==> config.mk <==
export PLATFORM = ihp-sg13g2
export DESIGN_NAME = collision_manager
export DESIGN_NICKNAME = d
export VERILOG_FILES = /design/src/rtl/collision_manager.sv
export SDC_FILE = /design/constraint.sdc
export NUM_CORES = 1
export LEC_CHECK = 0
export BUFFER_PORTS_ARGS = -buffer_cell sg13g2_buf_2
export CORE_UTILIZATION = 57
export DETAILED_ROUTE_END_ITERATION = 10
export PLACE_DENSITY = 0.95
export RECOVER_POWER = 50
export SYNTH_ARGS = -nofsm -noshare
export SYNTH_HDL_FRONTEND = slang
export SYNTH_SLANG_ARGS = --single-unit
==> constraint.sdc <==
create_clock -name clk -period 1.6 [get_ports clk]
set_input_delay 0.08 -clock clk [delete_from_list [all_inputs] [get_ports clk]]
set_output_delay 0.08 -clock clk [all_outputs]
set_load 0.01 [all_outputs]
==> src/rtl/collision_manager.sv <==
// Player-vs-objects collision manager: per-object hit pulses once per frame, frame summary, saturating hit counter.
// collision is combinational; pulses and summary are registered (1 cycle). No backpressure: every pixel is evaluated.
module collision_manager #(
   parameter int NUM_OBJ = 4,
   parameter int X_W     = 11,
   parameter int Y_W     = 11,
   parameter int CNT_W   = 8,
   parameter int ID_W    = 4
) (
   input  logic               clk,
   input  logic               resetN,
   input  logic               startOfFrame,
   input  logic               drawing_request_player,
   input  logic [NUM_OBJ-1:0] drawing_request_obj,
   input  logic [NUM_OBJ-1:0] obj_enable,
   input  logic [X_W-1:0]     pixelX,
   input  logic [Y_W-1:0]     pixelY,
   input  logic               clear_count,
   output logic               collision,
   output logic [NUM_OBJ-1:0] hit_pulse,
   output logic               hit_any_pulse,
   output logic [NUM_OBJ-1:0] frame_hit_mask,
   output logic [ID_W-1:0]    first_hit_id,
   output logic [X_W-1:0]     first_hit_x,
   output logic [Y_W-1:0]     first_hit_y,
   output logic               summary_valid,
   output logic [CNT_W-1:0]   total_hits
);

   typedef enum logic [1:0] {WAIT_SOF, ARMED, HIT} state_t;

   state_t             state_q;
   logic [NUM_OBJ-1:0] hit_vec;
   logic [NUM_OBJ-1:0] flag_q, flag_d;
   logic [NUM_OBJ-1:0] hit_pulse_q, frame_mask_q;
   logic               hit_any_q, summary_valid_q;
   logic               active, first_hit_d;
   logic [ID_W-1:0]    low_id_d, cap_id_q, first_id_q;
   logic [X_W-1:0]     cap_x_q, first_x_q;
   logic [Y_W-1:0]     cap_y_q, first_y_q;
   logic [CNT_W-1:0]   cnt_q;

   // A startOfFrame cycle belongs to the new frame: flags are seen as already cleared.
   always_comb begin
      hit_vec     = {NUM_OBJ{drawing_request_player}} & drawing_request_obj & obj_enable;
      active      = startOfFrame || (state_q != WAIT_SOF);
      flag_d      = startOfFrame ? '0 : flag_q;
      first_hit_d = active && (|hit_vec) && (startOfFrame || (state_q != HIT));
      low_id_d    = '0;
      for (int i = NUM_OBJ - 1; i >= 0; i--) begin
         if (hit_vec[i]) low_id_d = ID_W'(i);
      end
   end

   assign collision = |hit_vec;

   always_ff @(posedge clk or negedge resetN) begin
      if (!resetN) begin
         state_q         <= WAIT_SOF;
         flag_q          <= '0;
         hit_pulse_q     <= '0;
         hit_any_q       <= 1'b0;
         summary_valid_q <= 1'b0;
         frame_mask_q    <= '0;
         cap_id_q        <= '0;
         cap_x_q         <= '0;
         cap_y_q         <= '0;
         first_id_q      <= '0;
         first_x_q       <= '0;
         first_y_q       <= '0;
         cnt_q           <= '0;
      end else begin
         hit_pulse_q     <= active ? (hit_vec & ~flag_d) : '0;
         hit_any_q       <= first_hit_d;
         summary_valid_q <= 1'b0;
         if (active) flag_q <= flag_d | hit_vec;

         // Close the previous frame before this cycle's hits are credited to the new one.
         if (startOfFrame && (state_q != WAIT_SOF)) begin
            frame_mask_q    <= flag_q;
            first_id_q      <= cap_id_q;
            first_x_q       <= cap_x_q;
            first_y_q       <= cap_y_q;
            summary_valid_q <= 1'b1;
         end

         if (first_hit_d) begin
            cap_id_q <= low_id_d;
            cap_x_q  <= pixelX;
            cap_y_q  <= pixelY;
         end else if (startOfFrame) begin
            cap_id_q <= '0;
            cap_x_q  <= '0;
            cap_y_q  <= '0;
         end

         case (state_q)
            WAIT_SOF, HIT: if (startOfFrame) state_q <= collision ? HIT : ARMED;
            ARMED:         if (collision) state_q <= HIT;
            default:       state_q <= WAIT_SOF;
         endcase

         if (clear_count)                        cnt_q <= '0;
         else if (hit_any_q && (cnt_q != '1))    cnt_q <= cnt_q + 1'b1;
      end
   end

   assign hit_pulse      = hit_pulse_q;
   assign hit_any_pulse  = hit_any_q;
   assign frame_hit_mask = frame_mask_q;
   assign first_hit_id   = first_id_q;
   assign first_hit_x    = first_x_q;
   assign first_hit_y    = first_y_q;
   assign summary_valid  = summary_valid_q;
   assign total_hits     = cnt_q;

endmodule

# Word-level counts from Yosys, hierarchy flattened
# Cells that the tools add are included.
totals:
  register_bits: 76
  inputBits: 35
  output_inout_bits: 45
  elab_cells: 56
op_classes:
  addsub: 1
  n_eq_ne: 6
  muxes: 18
  bitwise: 5
  reduce_logical: 13
op_table:
  columns: ["operator", "count"]
  rows:
  - ["11-bit two-way mux", 3]
  - ["4-bit two-way mux", 6]
  - ["8-bit two-way mux", 2]
  - ["4-bit bitwise AND", 3]
  - ["2-bit two-way mux", 5]
  - ["8-bit by 1-bit adder with 8-bit output (second input constant)", 1]
  - ["8-bit != test (second input constant)", 1]
  - ["2-bit != test (second input constant)", 3]
  - ["2-bit nonzero test", 3]
  - ["1-bit logical AND", 4]
  - ["4-bit NOT", 1]
  - ["4-bit bitwise OR", 1]
  - ["2-bit case mux with 2 select lines", 1]
  - ["4-bit OR reduction", 1]
  - ["2-bit by 1-bit equality test with 1-bit output (second input constant)", 1]
  - ["2-bit equality test (second input constant)", 1]
  - ["2-bit logical NOT", 1]
  - ["1-bit logical OR", 2]
  - ["2-bit AND reduction", 1]
  - ["2-bit OR reduction", 1]
  - ["1-bit two-way mux", 1]

# Longest topological paths before layout
# Gate-level depths: netlist of run 1.
depth:
  depth_word: 7
  depth_mapped: 6
  depth_no_buf: 4

# Worst setup path after synthesis of run 1
# No wires, ideal clock.
synth_path:
  kind: "register to register"
  startpoint: "register hit_any_q, in the netlist hit_any_pulse"
  endpoint: "register cnt_q[5], in the netlist total_hits[5]"
  setup_time_ns: 0.120
  arrival_time_ns: 0.699
  required_time_ns: 1.480
  slack_ns: 0.781
  stages_incl_launch_ff: 5
  path_buffers: 0
  synth_period_minus_slack_ns: 0.819
  cell_sequence: "dfrbpq_1 -> nand3_1 -> nor2_2 -> mux2_1 -> nor2_1"
synth_via:
  elab_chain_len: 2
synth_rtl:
  columns: ["item", "line_no", "rtl"]
  rows:
  - ["from (decl)", "36", "logic hit_any_q, summary_valid_q;"]
  - ["from (signal assigned)", "74", "hit_any_q <= first_hit_d;"]
  - ["1-bit logical AND", "104", "else if (hit_any_q && (cnt_q != '1)) cnt_q <= cnt_q + 1'b1;"]
  - ["2-bit nonzero test (no source line)", null, null]
  - ["to (signal assigned)", "104", null]
  - ["to (decl)", "41", "logic [CNT_W-1:0] cnt_q;"]
# Every way passes these cells.
# A chain may end at the register's enable or synchronous reset.

# Final worst setup path of run 1
layout_path:
  startpoint: "register state_q[0]"
  endpoint: "register cap_x_q[1]"
layout_via:
  elab_chain_len: 5
  elab_cells_between_ends: 8
  classes_between: "1 x eq/ne; 1 x mux; 6 x reduce/logical"
layout_rtl:
  columns: ["item", "line_no", "rtl"]
  rows:
  - ["from (decl)", "32", "state_t state_q;"]
  - ["from (signal assigned)", "98", "WAIT_SOF, HIT: if (startOfFrame) state_q <= collision ? HIT : ARMED;"]
  - ["2-bit nonzero test", "46", "active = startOfFrame || (state_q != WAIT_SOF);"]
  - ["1-bit logical OR", "46", null]
  - ["1-bit logical AND", "48", "first_hit_d = active && (|hit_vec) && (startOfFrame || (state_q != HIT));"]
  - ["1-bit logical AND *", "48", null]
  - ["11-bit two-way mux or 2-bit nonzero test (tied branches)", null, null]
  - ["to (signal assigned)", "89", "cap_x_q <= pixelX;"]
  - ["to (decl)", "39", "logic [X_W-1:0] cap_x_q, first_x_q;"]
# Mark *: on every way between the ends. The rest lies on a longest branch, timed or not.

==> results of run 1 <==
==> worst register-to-register path: stages, from the launching register on <==
cell	delay [ps]
dfrbpq_1	230
o21ai_1	150
a21oi_2	180
buf_2	170
buf_1	160
nand2_1	80
o21ai_1	90
==> layout make-up <==
class | count | area share (%)
inverters | 9 | 0.6858
flip-flops and latches | 72 | 49.38
clock inverters | 8 | 0.6096
clock buffers | 17 | 5.486
multi-input cells | 167 | 23.57
repair buffers | 141 | 20.07
tie cells | 2 | 0.2032
==> cell usage after synthesis <==
cell       n  area, sq um
a21o_1     1        12.70
a21oi_1   11        99.79
a21oi_2    1        14.52
a221oi_1   1        14.52
a22oi_1    2        21.70
and2_1     4        36.29
and4_1     2        29.03
buf_1      5        36.29
buf_2      5        45.36
buf_8      4        94.35
dfrbpq_1  72         3527
inv_1      9        48.99
mux2_1    29        526.2
nand2_1   58        420.9
nand2b_1   1        9.072
nand3_1    4        36.29
nor2_1    11        79.83
nor2_2     1        10.89
nor3_1     7        63.50
o21ai_1   32        290.3
or2_1      2        18.14
tielo      1        7.258
==> logic make-up after synthesis <==
group	count (synthesis)	synth area share, %
buf+inv	23	4.133
flops	72	64.80
compound gates	48	8.332
simple gates	90	12.93
other cells	1	0.1333
mux	29	9.667
==> flip-flops by register name, summed over array words and instances, names as in the netlist, 4 cells and up <==
signal / count
cap_x_q: 11
cap_y_q: 11
first_hit_x: 11
first_hit_y: 11
total_hits: 8
flag_q: 4
frame_hit_mask: 4
hit_pulse: 4
==> power by group through the flow <==
stage | sequential [uW] | clock (uW) | combinational, uW
global placement | 2880 | 0 | 487
floorplan | 2900 | 0 | 237
detailed placement | 2890 | 0 | 506
global route | 2890 | 1330 | 592
finish | 2870 | 1250 | 538
CTS | 2870 | 1250 | 561
==> per-layer routing <==
layer   vias up  global-route usage [%]  share of wire (%)
Metal3       55                   11.55                 37
Metal2     1085                   26.48                 60
Metal4        0                  0.1335                3.0
Metal1     1239                       -                  -
Metal5        -                       0                  0
==> path summary, 6_finish.rpt <==
| path | endpoint | slack [ps] | cells past startpoint |
|---|---|---|---|
| setup reg to reg | cap_x_q[1] | 380 | 6 |
| min in group asynchronous | first_hit_y[3] | 160 | 2 |
| hold reg to reg | first_hit_id[0] | 280 | 2 |
| setup / recovery | cap_x_q[1] | 380 | 6 |
| hold / removal | hit_pulse[2] | 20 | 4 |
| max in group asynchronous | total_hits[4] | 1140 | 3 |
==> metrics by stage <==
stage | hold slack, ps | power (uW)
2_1_floorplan | 132.7 | 3137
3_3_place_gp | 241.1 | 3368
3_5_place_dp | 244.1 | 3395
4_1_cts | 1.804 | 4682
5_1_grt | 23.61 | 4814
6_report | 23.86 | 4652
==> impl_metrics.ini, run 1 <==
[clock_tree]
cts_root_buffer = buf_4
clkTransAtPathRegs_ps = 30
insertion_delay_ps = 330
clock_path_buffers = 2
tritoncts = done
cts_resized = 0
cts_buffers = 17
htree_levels = 4
holdBufCountCts = 34
clock-sinks = 72
cts_setup_buffers = 0

[critical_path]
cpPeakStageDelay_ps = 230
critical_path.endpoint_type = flop
crit_buf_inv = 2
path_cells = o21ai_1 > a21oi_2 > buf_2 > buf_1 > nand2_1 > o21ai_1
cp_data_arrival_time_ps = 1390
start_kind = flop
cp_common_cell = o21ai_1
cp.required_ps = 1770
critPathSlowestCell = dfrbpq_1
critPathTopFamily = compound AO/OA/AOI/OAI gates
crit_type = flop to flop
crit_fanout = 8
r2r-start = state_q[0]
cp-startpoint = state_q[0]

[floorplanning]
fp.dieW_um = 132.7
start_util_pct = 59.11
die_area_sq_um = 17610
core_area_sq_um = 9208
tap_cells = 0
pin_count = 80
die_y_um = 132.7
fp-row-count = 25

[timing]
layout_setup_ws_ps = 380.0
fmax_mhz = 819.7
rsz0062_at_grt = false
finalCritPeriodShare_pct = 76.25
clock-skew-final_ps = 4.501
slew_headroom_pct = 85.03
tns_ps = 0
hold_viol = 0
setup_viol = 0
final_max_slew_viol_count = 0
worst_pin_slew_ps = 375.3
finalCriticalPeriod_ps = 1220
drv_fanout = 1

[final_layout]
regArea_sq_um = 3527
final_cell_mix = dfrbpq_1, nand2_1, buf_2, buf_1, dlygate4sd3_1
final_area_sq_um = 7143
antenna_cells = 0
final_cells = 416
fin_util_pct = 77.58
syn_to_final_growth_pct = 31.23
final_common_cell = dfrbpq_1
drive_above_1_share_pct = 18.03
multiInputGateArea_sq_um = 1684
nFillCells = 330
nets = 445

[status]
outcome = finished with violations
violations = fanout limit

[routing]
drc = 0
drt-initial-drc-count = 262
wire_per_inst_um = 26.25
routed_wl_um = 10920
wl_metal2_um = 6579
drtPass1Iterations = 4
via_count = 2379
wl_metal3_um = 4012
vias_per_cell = 5.719
ant_nets = 0
metal4_wirelength_um = 328

[power]
clockPowerShare_pct = 26.8
ir_worst_vdd_mv = 7.441
p_comb_share_pct = 11.6
switching_power_uw = 825.9
power.internal_uw = 3826
seq_power_share_pct = 61.7
power_density_nw_per_um2 = 651.3
swShare_pct = 17.75
leakage_uw = 0.1929

[placed_design]
place_inst = 357
routabilityCongestion = 0.5454
postPlaceCellArea_sq_um = 6193
dp_slack_ps = 446.9
portBuffers = 77
hpwlAfterDp_um = 7796

[global_routing]
grt_pass1_vias = 2476
grtUsageTotal_pct = 9.060
grt_pass1_wl_um = 17350
antenna_found_initial = 0
grt_max_degree = 17
grt_overflow = 0

[synthesis]
yosysSeqAreaShare_pct = 64.80
ys_seq_elements = 72
avgSynthCellArea_sq_um = 20.70
ys_warn_count = 1
syn_inst = 263
netlist_area_sq_um = 5443
ys_types = 22

[job]
maxCapViolCount = 0

[hold_path]
holdCritStartpoint = drawing_request_obj[2]
min_path_type = input port to flop
Note: power is estimated with default switching activity, not from simulation.
==> inputs of run 2 (changes only) <==
--- a/config.mk
+++ b/config.mk
@@ -6,9 +6,9 @@
 export NUM_CORES = 1
 export LEC_CHECK = 0
 export BUFFER_PORTS_ARGS = -buffer_cell sg13g2_buf_2
-export CORE_UTILIZATION = 57
+export CORE_UTILIZATION = 48
 export DETAILED_ROUTE_END_ITERATION = 10
-export PLACE_DENSITY = 0.95
+export PLACE_DENSITY = 0.87
 export RECOVER_POWER = 50
 export SYNTH_ARGS = -nofsm -noshare
 export SYNTH_HDL_FRONTEND = slang
==> constraint.sdc (replaced) <==
create_clock -name clk -period 1.1 [get_ports clk]
set_input_delay 0.055 -clock clk [delete_from_list [all_inputs] [get_ports clk]]
set_output_delay 0.055 -clock clk [all_outputs]
set_load 0.01 [all_outputs]
==> impl_metrics.ini, run 2 (synthesis results as in run 1) <==
[final_layout]
final_area_sq_um = 7263
final_cell_mix = dfrbpq_1, buf_1, nand2_1, buf_2, dlygate4sd3_1
nFillCells = 495
drive_above_1_share_pct = 16.47
nets = 454
final_cells = 425
multiInputGateArea_sq_um = 1684
syn_to_final_growth_pct = 33.43
regArea_sq_um = 3527
antenna_cells = 0
final_common_cell = dfrbpq_1

[routing]
drc = 0
wire_per_inst_um = 26.14
vias_per_cell = 5.706
ant_nets = 0
drtPass1Iterations = 4
drt-initial-drc-count = 200
routed_wl_um = 11110
via_count = 2425

[placed_design]
hpwlAfterDp_um = 7764
routabilityCongestion = 0.5030
place_inst = 364
postPlaceCellArea_sq_um = 6321
portBuffers = 77

[power]
power_density_nw_per_um2 = 936.8
swShare_pct = 18.03
ir_worst_vdd_mv = 9.215
p_total_uw = 6804
clockPowerShare_pct = 27.0
power.internal_uw = 5577
seq_power_share_pct = 61.3
switching_power_uw = 1227
leakage_uw = 0.2798
p_comb_share_pct = 11.8

[hold_path]
holdPathStages = 5
holdCritStartpoint = drawing_request_obj[2]
holdPathEnd = cap_id_q[0]
min_path_type = input port to flop

[clock_tree]
clock_path_buffers = 2
cts_buffers = 17
cts_resized = 0
cts_root_buffer = buf_4
clock-sinks = 72
htree_levels = 4
tritoncts = done
insertion_delay_ps = 330
cts_setup_buffers = 0
holdBufCountCts = 36
clkTransAtPathRegs_ps = 40

[status]
outcome = finished with violations
violations = fanout limit

[critical_path]
critical_path.endpoint_type = flop
critPathSlowestCell = dfrbpq_1
path_cells = or2_1 > nand2_1 > buf_4 > mux2_1
timing.rr.end = first_hit_x[10]
cpPeakStageDelay_ps = 230
start_kind = flop
cp_data_arrival_time_ps = 1240
r2r-start = state_q[0]
r2r_setup_slack_ps = 70
rr_worst_depth = 4
crit_fanout = 8
crit_type = flop to flop
cp.required_ps = 1310

[timing]
finalCritPeriodShare_pct = 94.09
worst_pin_slew_ps = 263.3
tns_ps = 0
final_max_slew_viol_count = 0
hold-worst-slack_ps = 107.3
rsz0062_at_grt = false
clock-skew-final_ps = 3.334
fmax_mhz = 966.2
hold_viol = 0
setup_viol = 0
drv_fanout = 1
slew_headroom_pct = 89.50
finalCriticalPeriod_ps = 1035

[floorplanning]
core_area_sq_um = 10830
fp-row-count = 27
die_y_um = 141.5
fp.dieW_um = 141.5
tap_cells = 0
pin_count = 80
die_area_sq_um = 20020
start_util_pct = 50.28

[global_routing]
antenna_found_initial = 0
grt_max_degree = 17
grt_pass1_vias = 2519
grtUsageTotal_pct = 7.934
grt_pass1_wl_um = 17280
grt_overflow = 0

[job]
maxCapViolCount = 0
[run 2: cell count changes in the layout (fill, tap and decap cells not counted)]
cell and change:
buf_2 -10, buf_4 +3, dlygate4sd3_1 +2, buf_8 +2
buf_1 +12
[run 2: layout make-up]
class / count / area share [%]
multi-input cells: 167 / 23.18
clock buffers: 17 / 5.396
flip-flops and latches: 72 / 48.56
inverters: 9 / 0.6745
clock inverters: 8 / 0.5996
tie cells: 2 / 0.1999
repair buffers: 150 / 21.38
[run 2: worst max-delay path, delay by kind of cell (launching register included)]
family / cells / cell delay, ps
and+or+nand+nor: 2 / 340
buffers and inverters: 1 / 180
DFF: 1 / 230
muxes: 1 / 170
[run 2: through the flow]
step	worst slack, ps	util (%)
final	65.04	67.09
after global routing	13.28	67.09
after CTS	95.79	67.84
after detailed placement	115.1	58.39
after global placement	159.6	58.39
after floorplan	280.8	-
[run 2: worst max-delay path by stage]
stage / cells after the start / startpoint / end / slack (ps)
6_report: 4 / state_q[0] / first_hit_x[10] / 70
3_3_place_gp: 6 / state_q[0] / cap_y_q[4] / 160
3_5_place_dp: 6 / state_q[0] / cap_y_q[4] / 120
2_1_floorplan: 4 / hit_any_pulse / total_hits[5] / 280
4_1_cts: 6 / state_q[0] / cap_y_q[4] / 100
5_1_grt: 6 / state_q[0] / cap_y_q[4] / 10
[run 2: routing by layer]
metal	vias up	wire [um]	part of all wire [%]	track usage [%]
Metal5	-	2	0.018	0
Metal1	1263	-	-	-
Metal3	61	4257	38	10.81
Metal2	1099	6549	59	22.29
Metal4	2	300	2.7	0
[run 2: power groups by stage]
stage               Clock, uW  Combinational [uW]  Sequential, uW
finish                   1840                 800            4170
global route             1970                 879            4200
CTS                      1840                 849            4170
detailed placement          0                 770            4200
global placement            0                 749            4190
floorplan                   0                 345            4220
